File: config.mk
export PLATFORM = ihp-sg13g2
export DESIGN_NAME = sn74145_scan_ctrl
export DESIGN_NICKNAME = d
export VERILOG_FILES = /design/src/rtl/sn74145_pkg.sv /design/src/rtl/scan_tick_gen.sv /design/src/rtl/sn74145_scan_ctrl.sv
export SDC_FILE = /design/constraint.sdc
export NUM_CORES = 1
export LEC_CHECK = 0
export ABC_AREA = 1
export BUFFER_PORTS_ARGS = -buffer_cell sg13g2_buf_1
export CAP_MARGIN = 10
export CELL_PAD_IN_SITES_DETAIL_PLACEMENT = 0
export CELL_PAD_IN_SITES_GLOBAL_PLACEMENT = 2
export CORE_ASPECT_RATIO = 2
export CORE_UTILIZATION = 41
export CTS_BUF_LIST = sg13g2_buf_4 sg13g2_buf_8 sg13g2_buf_16
export DETAILED_ROUTE_END_ITERATION = 7
export GPL_ROUTABILITY_DRIVEN = 0
export PLACE_DENSITY_LB_ADDON = 0.1
export SLEW_MARGIN = 20
export SYNTH_ARGS = -nofsm -noshare
export SYNTH_HDL_FRONTEND = slang
export SYNTH_SLANG_ARGS = --single-unit
export TNS_END_PERCENT = 1
File: constraint.sdc
create_clock -name i_clk -period 2.1 [get_ports i_clk]
set_clock_uncertainty 0.1 [all_clocks]
set_input_delay 0.63 -clock i_clk [delete_from_list [all_inputs] [get_ports i_clk]]
set_output_delay 0.63 -clock i_clk [all_outputs]
set_load 0.02 [all_outputs]
File: src/rtl/sn74145_pkg.sv
// sn74145_pkg
// Shared types and constants for the SN74145 digit scan controller.
// Contents: scan FSM state enum, blank/max BCD codes, nibble-to-code helper.
package sn74145_pkg;

  typedef enum logic [1:0] {
    IDLE  = 2'd0,
    BLANK = 2'd1,
    ON    = 2'd2
  } scan_state_t;

  localparam logic [3:0] BCD_BLANK = 4'hF;
  localparam logic [3:0] BCD_MAX   = 4'd9;

  // Codes 10..15 light nothing on the SN74145; normalise them to the
  // blank code so the decoder inputs only ever see 0..9 or F.
  function automatic logic [3:0] bcd_to_code(input logic [3:0] nib);
    return (nib > BCD_MAX) ? BCD_BLANK : nib;
  endfunction

endpackage

File: src/rtl/scan_tick_gen.sv
// scan_tick_gen
// Loadable down-counter timing the BLANK and ON phases of the scan.
// Ports:
//   i_clk      system clock, rising edge
//   i_rst      synchronous reset, active-high (count cleared)
//   i_load     reload the counter with i_load_val this cycle
//   i_load_val reload value (phase length minus one)
//   o_tc       terminal count: high while the count is zero
module scan_tick_gen #(
  parameter int CNT_W = 4
) (
  input  logic             i_clk,
  input  logic             i_rst,
  input  logic             i_load,
  input  logic [CNT_W-1:0] i_load_val,
  output logic             o_tc
);

  logic [CNT_W-1:0] cnt_q;

  always_ff @(posedge i_clk) begin
    if (i_rst) begin
      cnt_q <= '0;
    end else if (i_load) begin
      cnt_q <= i_load_val;
    end else if (cnt_q != '0) begin
      cnt_q <= cnt_q - 1'b1;
    end
  end

  assign o_tc = (cnt_q == '0);

endmodule

File: src/rtl/sn74145_scan_ctrl.sv
// sn74145_scan_ctrl
// Time-multiplexed scan controller for one SN74145 BCD-to-decimal decoder
// shared across N_DIGITS digit positions. Each digit gets BLANK_CYC dark
// cycles followed by DWELL_CYC lit cycles; new values are applied only at
// frame boundaries.
// Ports:
//   i_clk, i_rst          clock; synchronous active-high reset
//   i_en                  scan enable (low forces IDLE)
//   i_load, i_digits      load strobe and packed BCD value (digit 0 = LSB)
//   o_a..o_d              BCD code to the decoder (o_a = LSB)
//   o_cs                  high while a digit is lit
//   o_dig_n               one-hot active-low digit select
//   o_pending             a load is waiting for the next frame boundary
//   o_frame_done          one-cycle pulse after the last digit's dwell
// Build option: define SN74145_SCAN_LZB_EN for leading-zero blanking.
//
// state | meaning
// IDLE  | scan stopped, all outputs dark, index held at 0
// BLANK | inter-digit gap, all selects off, code F
// ON    | digit[index] selected and driven
module sn74145_scan_ctrl
  import sn74145_pkg::*;
#(
  parameter int N_DIGITS  = 4,
  parameter int DWELL_CYC = 1000,
  parameter int BLANK_CYC = 16
) (
  input  logic                  i_clk,
  input  logic                  i_rst,
  input  logic                  i_en,
  input  logic                  i_load,
  input  logic [4*N_DIGITS-1:0] i_digits,
  output logic                  o_a,
  output logic                  o_b,
  output logic                  o_c,
  output logic                  o_d,
  output logic                  o_cs,
  output logic [N_DIGITS-1:0]   o_dig_n,
  output logic                  o_pending,
  output logic                  o_frame_done
);

  localparam int CNT_MAX = (DWELL_CYC > BLANK_CYC) ? DWELL_CYC : BLANK_CYC;
  localparam int CNT_W   = (CNT_MAX > 1) ? $clog2(CNT_MAX) : 1;
  localparam int IDX_W   = (N_DIGITS > 1) ? $clog2(N_DIGITS) : 1;

  localparam logic [CNT_W-1:0] BLANK_LOAD = CNT_W'(BLANK_CYC - 1);
  localparam logic [CNT_W-1:0] DWELL_LOAD = CNT_W'(DWELL_CYC - 1);
  localparam logic [IDX_W-1:0] IDX_LAST   = IDX_W'(N_DIGITS - 1);

  scan_state_t state_q, state_d;
  logic [IDX_W-1:0] idx_q, idx_d;
  logic [4*N_DIGITS-1:0] display_q, pending_q;

  logic             cnt_load;
  logic [CNT_W-1:0] cnt_val;
  logic             tc;
  logic             boundary;
  logic             frame_done_d;

  logic [3:0]          code_d;
  logic                cs_d;
  logic [N_DIGITS-1:0] dig_n_d;
  logic [3:0]          sel_nib;
`ifdef SN74145_SCAN_LZB_EN
  logic                lzb_hit;
`endif

  scan_tick_gen #(.CNT_W(CNT_W)) u_tick (
    .i_clk      (i_clk),
    .i_rst      (i_rst),
    .i_load     (cnt_load),
    .i_load_val (cnt_val),
    .o_tc       (tc)
  );

  // Next state. Leaving IDLE counts as a frame boundary too, so a value
  // loaded while stopped is shown from the first frame after enable.
  always_comb begin
    state_d      = state_q;
    idx_d        = idx_q;
    cnt_load     = 1'b0;
    cnt_val      = BLANK_LOAD;
    boundary     = 1'b0;
    frame_done_d = 1'b0;
    if (!i_en) begin
      state_d = IDLE;
      idx_d   = '0;
    end else begin
      case (state_q)
        IDLE: begin
          state_d  = BLANK;
          idx_d    = '0;
          cnt_load = 1'b1;
          cnt_val  = BLANK_LOAD;
          boundary = 1'b1;
        end
        BLANK: begin
          if (tc) begin
            state_d  = ON;
            cnt_load = 1'b1;
            cnt_val  = DWELL_LOAD;
          end
        end
        ON: begin
          if (tc) begin
            state_d  = BLANK;
            cnt_load = 1'b1;
            cnt_val  = BLANK_LOAD;
            if (idx_q == IDX_LAST) begin
              idx_d        = '0;
              frame_done_d = 1'b1;
              boundary     = 1'b1;
            end else begin
              idx_d = idx_q + 1'b1;
            end
          end
        end
        default: state_d = IDLE;
      endcase
    end
  end

  // Outputs are decoded from the next state and registered, so they line
  // up with the state register. display_q only changes when entering
  // BLANK, so it is stable whenever ON is entered.
  always_comb begin
    code_d  = BCD_BLANK;
    cs_d    = 1'b0;
    dig_n_d = '1;
    sel_nib = display_q[{idx_d, 2'b00} +: 4];
`ifdef SN74145_SCAN_LZB_EN
    lzb_hit = (idx_d != '0);
    for (int k = 0; k < N_DIGITS; k++) begin
      if (k >= int'(idx_d) && display_q[4*k +: 4] != 4'd0) lzb_hit = 1'b0;
    end
`endif
    if (state_d == ON) begin
      cs_d           = 1'b1;
      dig_n_d[idx_d] = 1'b0;
      code_d         = bcd_to_code(sel_nib);
`ifdef SN74145_SCAN_LZB_EN
      if (lzb_hit) code_d = BCD_BLANK;
`endif
    end
  end

  always_ff @(posedge i_clk) begin
    if (i_rst) begin
      state_q                <= IDLE;
      idx_q                  <= '0;
      display_q              <= '1;
      pending_q              <= '1;
      {o_d, o_c, o_b, o_a}   <= BCD_BLANK;
      o_cs                   <= 1'b0;
      o_dig_n                <= '1;
      o_pending              <= 1'b0;
      o_frame_done           <= 1'b0;
    end else begin
      state_q                <= state_d;
      idx_q                  <= idx_d;
      {o_d, o_c, o_b, o_a}   <= code_d;
      o_cs                   <= cs_d;
      o_dig_n                <= dig_n_d;
      o_frame_done           <= frame_done_d;
      if (boundary) begin
        // A load landing on the boundary bypasses the pending register.
        if (i_load) begin
          display_q <= i_digits;
        end else if (o_pending) begin
          display_q <= pending_q;
        end
        o_pending <= 1'b0;
      end else if (i_load) begin
        pending_q <= i_digits;
        o_pending <= 1'b1;
      end
    end
  end

endmodule

# == Yosys cells after proc, flatten, opt, wreduce, memory -nomap -nowiden ==
# Index checks and enable logic that the tools add are counted.
# classes
addsub,2
n_shift,1
muxes,25
n_eq_ne,4
bitwise,5
n_lt_le_gt_ge,3
n_reduce_logical,13
# ops
cell,count
two-way mux 10 bit,5
two-way mux 16 bit,2
indexed part select 16 x 5 -> 4 bit,1
two-way mux 2 bit,6
logical NOT 10 bit,1
nonzero test 10 bit,1
"subtractor 10 x 1 -> 10 bit, second input constant",1
two-way mux 1 bit,7
"== test 2 bit, second input constant",3
one-hot mux 2 bit (3 select lines),1
OR reduction 2 bit,3
OR reduction 3 bit,2
"> comparator 4 bit, second input constant",1
inverter 1 bit,4
inverter 4 bit,1
one-hot mux 1 bit (2 select lines),2
one-hot mux 2 bit (2 select lines),1
AND reduction 2 bit,2
nonzero test 2 bit,2
"less-than comparator 2 x 3 -> 1 bit, second input constant",1
"adder 2 x 1 -> 2 bit, second input constant",1
demux 1 bit (select 2 bit),1
"== test 2 x 1 -> 1 bit, second input constant",1
">= comparator 2 x 1 -> 1 bit, second input constant",1
2 further kinds,2
# totals
out_inout_bits,11
word_cells,66
in_bits,20
ff_bits,57

# == Depth between registers and ports, before layout ==
# Gate-level depths: netlist of the first run.
# depth
word_depth,10
mapped_depth,14
ltp_nobuf,14

# == Modules after synthesis ==
# From an unflattened synthesis of the first run, not the netlist that was laid out.
# unflattened
cells_unflattened,345
hier_area_um2,5111.1
# by_module_without_submodules
module,instances,area_per_inst_um2,cells_each,seq_area_each_um2
sn74145_scan_ctrl,1,4042.4,266,2253.5
scan_tick_gen,1,1068.7,79,489.9

# == Worst setup path before layout of the first run ==
# No wires, ideal clock.
# synth_timing
kind,input-to-reg
start,input i_en
end,register o_a
cell_stages,10
t_arrival_ps,1382
setup_slack_ps,489
setup_ps,129
t_required_ps,1871
path_buffers,0
cell_sequence,inv_1 > nor2_1 > nor2b_1 > nand2_2 > nand3_1 > nand2_1 > nor2_2 > nand2_2 > nand2_2 > nand3_1
# synth_via
elab_chain_cells,4
word_cells_on_any_way,7
classes_between,order compare (1); eq/ne (1); shift (1); mux (2); bitwise (1); reduce/logical (1)
# synth_rtl
item,line_no,text
start: declaration,sn74145_scan_ctrl.sv:30,"input logic i_en,"
two-way mux 2 bit,sn74145_scan_ctrl.sv:86,if (!i_en) begin
indexed part select 16 x 5 -> 4 bit / == test 2 bit (equally long branches),"sn74145_scan_ctrl.sv:131, sn74145_scan_ctrl.sv:138",
> comparator 4 bit / inverter 1 bit (equally long branches),--,
OR reduction 3 bit (no source line),--,
end signal: assignment,sn74145_scan_ctrl.sv:162,"{o_d, o_c, o_b, o_a} <= code_d;"
end: declaration,sn74145_scan_ctrl.sv:33,"output logic o_a,"
# Parallel ways exist; a longest one is shown, timed or not.
# A chain may end at the register's enable or synchronous reset.

# == Worst setup path in the final report of the first run ==
# layout_timing
start,register u_tick.cnt_q[0]
end,register o_a
# layout_via
elab_chain_cells,7
word_cells_on_any_way,13
classes_between,order compare (1); eq/ne (1); shift (1); mux (7); bitwise (1); reduce/logical (2)
# layout_rtl
item,line_no,text
start: declaration,scan_tick_gen.sv:19,logic [CNT_W-1:0] cnt_q;
start signal: assignment,scan_tick_gen.sv:25,cnt_q <= i_load_val;
start signal: assignment,scan_tick_gen.sv:27,cnt_q <= cnt_q - 1'b1;
logical NOT 10 bit (*),scan_tick_gen.sv:31,assign o_tc = (cnt_q == '0);
two-way mux 2 bit (on tied branches),"sn74145_scan_ctrl.sv:106, sn74145_scan_ctrl.sv:99",
one-hot mux 2 bit (2 select lines) / one-hot mux 2 bit (3 select lines) (equally long branches),sn74145_scan_ctrl.sv:90,case (state_q)
two-way mux 2 bit,sn74145_scan_ctrl.sv:86,
indexed part select 16 x 5 -> 4 bit / == test 2 bit (equally long branches),"sn74145_scan_ctrl.sv:131, sn74145_scan_ctrl.sv:138",
> comparator 4 bit / inverter 1 bit (equally long branches),--,
OR reduction 3 bit (no source line),--,
# Every way passes the cells marked *; elsewhere a longest branch is shown, timed or not.

==> summary.txt, run 1 <==
Flow run
  • Max-cap violations: 0

Timing
  • Worst Hold Margin: 201.4 ps
  • Maximum clock rate: 535.7 MHz
  • Count of final hold-check violations: 0
  • Slew @ Worst Pin: 204.1 ps
  • Max-fanout violation count: 0
  • Unrepaired setup endpoints after global routing: no
  • TNS Setup: 0 ps
  • Final setup viols: 0
  • Max_slew headroom: 0.9186
  • Fin crit share: 0.8889
  • Final Critical Period: 1867 ps
  • Final Max Tran Viols: 0

Clock network
  • Clk slew on worst S/H paths: 30 ps
  • Clk sink count: 56
  • Hold-fix buffers, CTS: 0
  • CTS tree: done
  • CTS root buf: buf_8
  • Post-CTS sizing: 0
  • Clk Latency, worst-skew pair: 180 ps
  • Setup bufs post-CTS: 0
  • CTS H-tree depth: 3
  • CTS buffer count: 9
  • Clock buffer depth: 2

Synth
  • Sequential share of the synthesized area: 0.5402
  • Synthesized area per cell: 15.16 sq um
  • #FFs+latches synth: 56
  • Mapped Cells: 335
  • Mapped cell area: 5079 sq um
  • Ys Warns: 1
  • Synth unique cells: 25

Status
  • Status: completed

Critical path
  • WS Path Type: flop to flop
  • Slowest CP cell: dfrbpq_1
  • Crit path largest cell delay: 200 ps
  • Worst path cell trace: nor2_2, nand3_1, nor2_2, nand3_1, nor2_1, nor2b_1, nand2_2, buf_1, nor2_2, nand2_2, nand2_2, nor2_2, nand2_2, nand2_2, nand3_1
  • CP startpoint kind: flop
  • Worst EP arrival: 1820 ps
  • Worst path most repeated cell: nand2_2
  • Crit Path Max Fanout: 8
  • WP data required: 2050 ps
  • Worst setup EP type: flop

GRT
  • Initial antenna violation count: 0
  • Vias in the first global route: 2,331
  • Total gr overflow: 0
  • Largest net degree at the start of global routing: 9
  • First-pass GRT wire length: 13,880 um
  • Overall Global Routing Usage: 0.06000

Die
  • Row cnt: 41
  • Die extent in y: 192.4 um
  • Core Area: 12,130 sq um
  • Width of the chip: 113.7 um
  • Starting density of the core: 0.4188
  • Tapcell Cnt: 0
  • Die area: 21,870 sq um
  • Ports: 31

Routing
  • DR iter-0 viols: 129
  • Initial DRT Pass Iterations: 4
  • # DRC: 0
  • Detailed-route wire length per cell: 19.48 um
  • Routed wire length: 8611 um
  • Vias: 2,311
  • DR vias/cell: 5.229
  • Routed Antenna Nets: 0

Cells and area
  • Area growth from synthesis to layout: 17.86%
  • Share of layout cells above drive strength 1: 0.07240
  • Final net count: 464
  • Fillers: 767
  • Design Area, Final: 5986 sq um
  • Util after Layout: 0.4936
  • N_diodes: 0

Placement
  • I/O Buffers: 30
  • DPL Wire Length: 7032 um
  • Placement Cell Area: 5773 sq um

Power and ir drop
  • Final total power: 0.002315 W
  • Worst vdd ir: 5.453 mV
  • Leakage power: 397.7 nW
  • PwrDens: 386.7 nW/um^2

Worst hold path
  • Class of the worst hold path: flop to flop
[cell usage in the layout (no fill, tap or decap)]
cell type,n
buf_8,9
nor2b_1,5
inv_1,49
nand3_1,17
nand2b_1,4
buf_2,1
nor2_1,24
nand3b_1,1
xnor2_1,2
dfrbpq_1,56
nand2_1,31
a22oi_1,1
a21oi_2,1
nand2_2,10
xor2_1,2
a21oi_1,38
nand2b_2,1
nand4_1,2
nor3_1,7
o21ai_1,52
nor2_2,10
a221oi_1,2
nor4_1,3
tiehi,56
buf_1,58
[where the power goes]
part | internal, W | switching, W | total (W)
Clock | 0.000315 | 0.000246 | 0.000562
Combinational | 0.0000927 | 0.000171 | 0.000264
Sequential | 0.00147 | 0.0000237 | 0.00149
[synth_stat cells]
cell	number	area (sq um)
nand3_1	17	154.2
buf_2	6	54.43
nand2b_2	1	14.52
nor2b_1	5	45.36
buf_1	9	65.32
xnor2_1	2	29.03
nand2b_1	4	36.29
a221oi_1	2	29.03
a21oi_1	38	344.7
a22oi_1	1	10.85
buf_4	1	14.52
o21ai_1	52	471.7
nor2_1	24	174.2
nand3b_1	1	12.70
nor2_2	10	108.9
xor2_1	2	29.03
a21oi_2	1	14.52
dfrbpq_1	56	2743
nor3_1	7	63.50
nand4_1	2	21.77
nand2_2	10	108.9
nand2_1	31	225.0
inv_1	49	266.7
tiehi	1	7.258
nor4_1	3	32.66
[per-layer routing]
layer	wire [um]	share of wire	up-vias	track usage
Metal1	-	-	1299	-
Metal2	5410	0.63	981	0.1803
Metal3	2955	0.34	31	0.07035
Metal4	245	0.028	0	0.001068
Metal5	0	0	-	0
[cells by family after synthesis]
logic type | Yosys count | synth area share
AO/OA/AOI/OAI | 94 | 0.1715
AND/OR/NAND/NOR | 115 | 0.1965
XOR/XNOR | 4 | 0.01143
flip-flops | 56 | 0.5402
other | 1 | 0.001429
buffers and inverters | 65 | 0.07896
[flip-flops by register name, indices dropped and copies added (netlist names)]
name and flops:
o_a 1, o_dig_n 4, o_cs 1, state_q 1, o_b 1, u_tick.cnt_q 10, idx_q 2, display_q 16
o_pending 1, o_frame_done 1, o_d 1, o_c 1, pending_q 16
[stage by stage]
step | std cells | setup slack (ps)
global route | 442 | 56.88
CTS | 442 | 222.0
detailed placement | 433 | 171.3
floorplan | 390 | 488.9
global placement | 433 | 199.1
finish | 442 | 233.3
[final cells by class]
type | count | area (sq um) | share of cell area
repair buffers | 59 | 430.0 | 0.07184
inverters | 49 | 266.7 | 0.04456
flip-flops and latches | 56 | 2743 | 0.4583
clock buffers | 9 | 212.3 | 0.03547
multi-input cells | 213 | 1927 | 0.3219
tie cells | 56 | 406.4 | 0.06790
[critical path, delay by kind of cell, from the launching register on]
kind,cells,cell delay (ps)
buf+inv,1,180
flops,1,200
simple gates,14,1240
[path summary, 6_finish.rpt]
kind                                     start  depth (start not counted)  slack, ps                    endpoint
setup reg to reg  u_tick.cnt_q[0]$_SDFFE_PP0P_                         15        230              o_a$_SDFF_PP1_
hold reg to reg     display_q[11]$_SDFFE_PP1P_                          2        200  display_q[11]$_SDFFE_PP1P_
setup / recovery  u_tick.cnt_q[0]$_SDFFE_PP0P_                         15        230              o_a$_SDFF_PP1_
hold / removal      display_q[11]$_SDFFE_PP1P_                          2        200  display_q[11]$_SDFFE_PP1P_
(Power assumes the default switching activity.)
==> run 2: changes to the inputs <==
- CORE_UTILIZATION: 41 -> 38
- clock period: 2.1 -> 2.06 ns (I/O delays scaled with it)
==> summary.txt, run 2 (same netlist as run 1, synthesis figures left out) <==
Critical path
  • Worst reg2reg path startpoint: u_tick.cnt_q[1]$_SDFFE_PP0P_
  • R2r endpoint: o_b$_SDFF_PP1_
  • CP startpoint kind: flop
  • WS Path Type: flop to flop
  • Worst setup EP type: flop
  • Worst EP arrival: 1780 ps
  • Crit Path Max Fanout: 7
  • R2r setup slk: 230 ps
  • Crit path launch: u_tick.cnt_q[1]$_SDFFE_PP0P_
  • R2r worst-path depth: 15
  • WP data required: 2010 ps

Clock network
  • Clk slew on worst S/H paths: 30 ps
  • Post-CTS sizing: 0
  • CTS root buf: buf_8
  • Clock buffer depth: 2
  • CTS H-tree depth: 3
  • CTS buffer count: 9
  • Setup bufs post-CTS: 0
  • Clk Latency, worst-skew pair: 180 ps
  • Clk sink count: 56
  • CTS tree: done
  • Hold-fix buffers, CTS: 0

Timing
  • Maximum clock rate: 546.0 MHz
  • Max_slew headroom: 0.9151
  • Final Critical Period: 1832 ps
  • Worst Hold Margin: 199.7 ps
  • Final worst slack: 228.4 ps
  • Unrepaired setup endpoints after global routing: no
  • Final Max Tran Viols: 0
  • Fin crit share: 0.8891
  • TNS Setup: 0 ps
  • Slew @ Worst Pin: 212.9 ps
  • Count of final hold-check violations: 0
  • Final setup viols: 0
  • Max-fanout violation count: 0

Power and ir drop
  • Logic gate share of total power: 0.113
  • Leakage power: 443.6 nW
  • Part of the power in registers: 0.643
  • PwrDens: 394.2 nW/um^2
  • Sw frac: 0.1911
  • Power share of the clock group: 0.244
  • P_int: 0.001912 W
  • Worst vdd ir: 2.329 mV
  • P_sw: 0.0004517 W

Cells and area
  • Area growth from synthesis to layout: 18.08%
  • Top flop regs: display_q x16, pending_q x16, u_tick.cnt_q x10
  • Final net count: 461
  • N_diodes: 0
  • Share of layout cells above drive strength 1: 0.08200
  • Most frequent cells in the layout: dfrbpq_1, tiehi, o21ai_1, buf_1, inv_1
  • Util after Layout: 0.4656

Worst hold path
  • HP Start: display_q[11]$_SDFFE_PP1P_
  • Hold endpoint: display_q[11]$_SDFFE_PP1P_
  • Class of the worst hold path: flop to flop
  • Hold Crit Depth: 2

Die
  • Core Area: 12,880 sq um
  • Die area: 23,170 sq um
  • Die extent in y: 198.5 um
  • Width of the chip: 116.7 um
  • Starting density of the core: 0.3943
  • Row cnt: 42
  • Tapcell Cnt: 0
  • Ports: 31

GRT
  • Vias in the first global route: 2,318
  • Overall Global Routing Usage: 0.05585
  • Initial antenna violation count: 0
  • Largest net degree at the start of global routing: 9
  • First-pass GRT wire length: 13,960 um
  • Total gr overflow: 0

Routing
  • DR iter-0 viols: 83
  • DR vias/cell: 5.178
  • Vias: 2,273
  • Routed Antenna Nets: 0
  • # DRC: 0
  • Routed wire length: 8641 um
  • Detailed-route wire length per cell: 19.68 um
  • Initial DRT Pass Iterations: 4

Flow run
  • Max-cap violations: 0

Placement
  • DPL Wire Length: 7055 um
  • I/O Buffers: 30
  • Placement Setup Slack: 165.2 ps

Status
  • Status: completed
run 2: cell types whose count changed in the layout (fill, tap and decap cells not counted):
cell	change
buf_1	-7
buf_2	+1
buf_4	+2
buf_8	+1
run 2: power by group through the flow:
stage	sequential (W)	combinational (W)	clock, W
2_1_floorplan	0.00153	0.000200	0
3_3_place_gp	0.00153	0.000270	0
3_5_place_dp	0.00153	0.000269	0
4_1_cts	0.00152	0.000271	0.000601
5_1_grt	0.00152	0.000311	0.000638
6_report	0.00152	0.000268	0.000576
run 2: stage by stage:
| stage | instance area, sq um | power (W) | std cells |
|---|---|---|---|
| 2_1_floorplan | 5478 | 0.001725 | 390 |
| 3_3_place_gp | 5784 | 0.001800 | 430 |
| 3_5_place_dp | 5784 | 0.001800 | 430 |
| 4_1_cts | 5997 | 0.002391 | 439 |
| 5_1_grt | 5997 | 0.002472 | 439 |
| 6_report | 5997 | 0.002364 | 439 |
run 2: how the worst max path moves through the flow:
stage                     cells past startpoint             end  slack, ps
final                                        15  o_b$_SDFF_PP1_        230
after floorplan                              10  o_a$_SDFF_PP1_        460
after global placement                       11  o_a$_SDFF_PP1_        210
after detailed placement                     11  o_a$_SDFF_PP1_        170
after global routing                         13  o_a$_SDFF_PP1_         30
after CTS                                    15  o_a$_SDFF_PP1_        240
run 2: worst max-delay path, cell delays in order, from the launching register on:
cell and delay, ps:
dfrbpq_1 190, nor2_2 90, nand3_1 180, nor2_2 190, nand3_1 210, nor2_1 110, nor2b_1 60, nand2_2 50
buf_2 120, nor2_2 70, nand2_2 40, nand2_2 40, nor2_2 70, nand2_2 50, nand2_2 40, nand3_1 60
run 2: metal layers:
layer / routed length (um) / track usage / vias to the layer above
Metal2: 5514 / 0.1698 / 961
Metal4: 133 / 0 / 0
Metal1: - / - / 1296
Metal5: 0 / 0 / -
Metal3: 2993 / 0.06779 / 16
run 2: area by class of cell:
cell class / count / area, sq um
Inverter: 49 / 266.7
Clock buffer: 9 / 212.3
Sequential cell: 56 / 2743
Tie cell: 56 / 406.4
Multi-Input combinational cell: 213 / 1927
Fill cell: 836 / 6882
Timing Repair Buffer: 56 / 440.9
==> run 3: changes to the inputs <==
--- a/config.mk
+++ b/config.mk
@@ -17,4 +17,5 @@
 export GPL_ROUTABILITY_DRIVEN = 0
 export PLACE_DENSITY_LB_ADDON = 0.1
+export REMOVE_ABC_BUFFERS = 1
 export SLEW_MARGIN = 20
 export SYNTH_ARGS = -nofsm -noshare
--- a/constraint.sdc
+++ b/constraint.sdc
@@ -3,3 +3,3 @@
 set_input_delay 0.618 -clock i_clk [delete_from_list [all_inputs] [get_ports i_clk]]
 set_output_delay 0.618 -clock i_clk [all_outputs]
-set_load 0.02 [all_outputs]
+set_load 0.1 [all_outputs]
==> summary.txt, run 3 (same netlist as run 1, synthesis figures left out) <==
Status
  • Status: completed

Cells and area
  • Most frequent cells in the layout: dfrbpq_1, tiehi, buf_1, o21ai_1, inv_1
  • N_diodes: 0
  • Area of the multi-input gates: 1927 sq um
  • FF+latch area: 2743 sq um
  • Final net count: 464
  • Area growth from synthesis to layout: 17.93%
  • Share of layout cells above drive strength 1: 0.07692
  • Top flop regs: display_q x16, pending_q x16, u_tick.cnt_q x10
  • Fillers: 834

Critical path
  • Worst EP arrival: 1740 ps
  • Worst path cell trace: nor2_2, nand3_1, nor2_2, nand4_1, nand3_1, buf_1, nor2_2, a22oi_1, nand2_2, nand2_2, nand3_1
  • WS Path Type: flop to flop
  • Buf/Inv on CP: 1
  • CP startpoint kind: flop
  • Delay-heaviest family, CP: simple AND/OR/NAND/NOR gates
  • Crit path launch: u_tick.cnt_q[1]$_SDFFE_PP0P_
  • Worst setup EP type: flop
  • Crit path largest cell delay: 200 ps
  • WP data required: 2010 ps
  • Worst reg2reg path startpoint: u_tick.cnt_q[1]$_SDFFE_PP0P_
  • Slowest CP cell: dfrbpq_1
  • Crit Path Max Fanout: 8

Timing
  • Final worst slack: 268.7 ps
  • TNS Setup: 0 ps
  • Count of final hold-check violations: 0
  • Worst Hold Margin: 198.6 ps
  • Fin crit share: 0.8696
  • Max-fanout violation count: 0
  • Unrepaired setup endpoints after global routing: no
  • Slew @ Worst Pin: 429.8 ps
  • Maximum clock rate: 558.2 MHz
  • Final Max Tran Viols: 0
  • Max_slew headroom: 0.8286
  • Final Critical Period: 1791 ps
  • Final setup viols: 0

Clock network
  • CTS root buf: buf_8
  • Clock buffer depth: 2
  • CTS buffer count: 9
  • Clk sink count: 56
  • Clk slew on worst S/H paths: 30 ps
  • CTS tree: done
  • Post-CTS sizing: 0
  • Setup bufs post-CTS: 0
  • Clk Latency, worst-skew pair: 180 ps
  • Hold-fix buffers, CTS: 0
  • CTS H-tree depth: 3

Die
  • Die extent in y: 198.5 um
  • Die area: 23,170 sq um
  • Starting density of the core: 0.3943
  • Ports: 31
  • Core Area: 12,880 sq um
  • Width of the chip: 116.7 um
  • Tapcell Cnt: 0
  • Row cnt: 42

Placement
  • I/O Buffers: 30
  • Placement Setup Slack: 145.6 ps
  • DPL Wire Length: 7525 um

Routing
  • Vias: 2,281
  • Routed wire length: 9353 um
  • Initial DRT Pass Iterations: 4
  • Detailed-route wire length per cell: 21.16 um
  • DR vias/cell: 5.161
  • DR iter-0 viols: 112
  • Routed Antenna Nets: 0
  • # DRC: 0

Power and ir drop
  • Worst vdd ir: 4.139 mV
  • PwrDens: 397.4 nW/um^2
  • Leakage power: 444.9 nW

GRT
  • Largest net degree at the start of global routing: 9
  • Total gr overflow: 0
  • Overall Global Routing Usage: 0.06052
  • First-pass GRT wire length: 14,910 um
  • Vias in the first global route: 2,364
  • Initial antenna violation count: 0

Flow run
  • Max-cap violations: 0

Worst hold path
  • Class of the worst hold path: flop to flop
  • HP Start: display_q[6]$_SDFFE_PP1P_
run 3: worst reg2reg max path: stages, from the launching register on:
cell	delay, ps
dfrbpq_1	200
nor2_2	90
nand3_1	170
nor2_2	190
nand4_1	190
nand3_1	80
buf_1	200
nor2_2	100
a22oi_1	160
nand2_2	80
nand2_2	60
nand3_1	60
run 3: layout make-up:
class                   count  area share
flip-flops and latches     56      0.4580
multi-input cells         213      0.3217
repair buffers             59     0.07240
tie cells                  56     0.06786
inverters                  49     0.04453
clock buffers               9     0.03544
run 3: metrics by stage:
step	power, W	cell area [sq um]	std cells	util
2_1_floorplan	0.001715	5343	374	-
3_3_place_gp	0.001812	5777	433	0.4486
3_5_place_dp	0.001815	5777	433	0.4486
4_1_cts	0.002402	5989	442	0.4651
5_1_grt	0.002482	5989	442	0.4651
6_report	0.002380	5989	442	0.4651
run 3: where the power goes:
group / switching (W) / internal (W)
clock: 0.000255 / 0.000322
sequential: 0.0000257 / 0.00149
combinational: 0.000190 / 0.0000936
run 3: path summary, 6_finish.rpt:
kind,endpoint,slack [ps],cells after the start
worst min register to register,display_q[6]$_SDFFE_PP1P_,200,2
worst min-delay path,display_q[6]$_SDFFE_PP1P_,200,2
worst max register to register,o_c$_SDFF_PP1_,270,11
worst max-delay path,o_c$_SDFF_PP1_,270,11
run 3: metal layers:
layer / global-route usage / wire, um
Metal2: 0.1861 / 6109
Metal3: 0.07191 / 3127
Metal4: 0 / 116
Metal5: 0 / 0
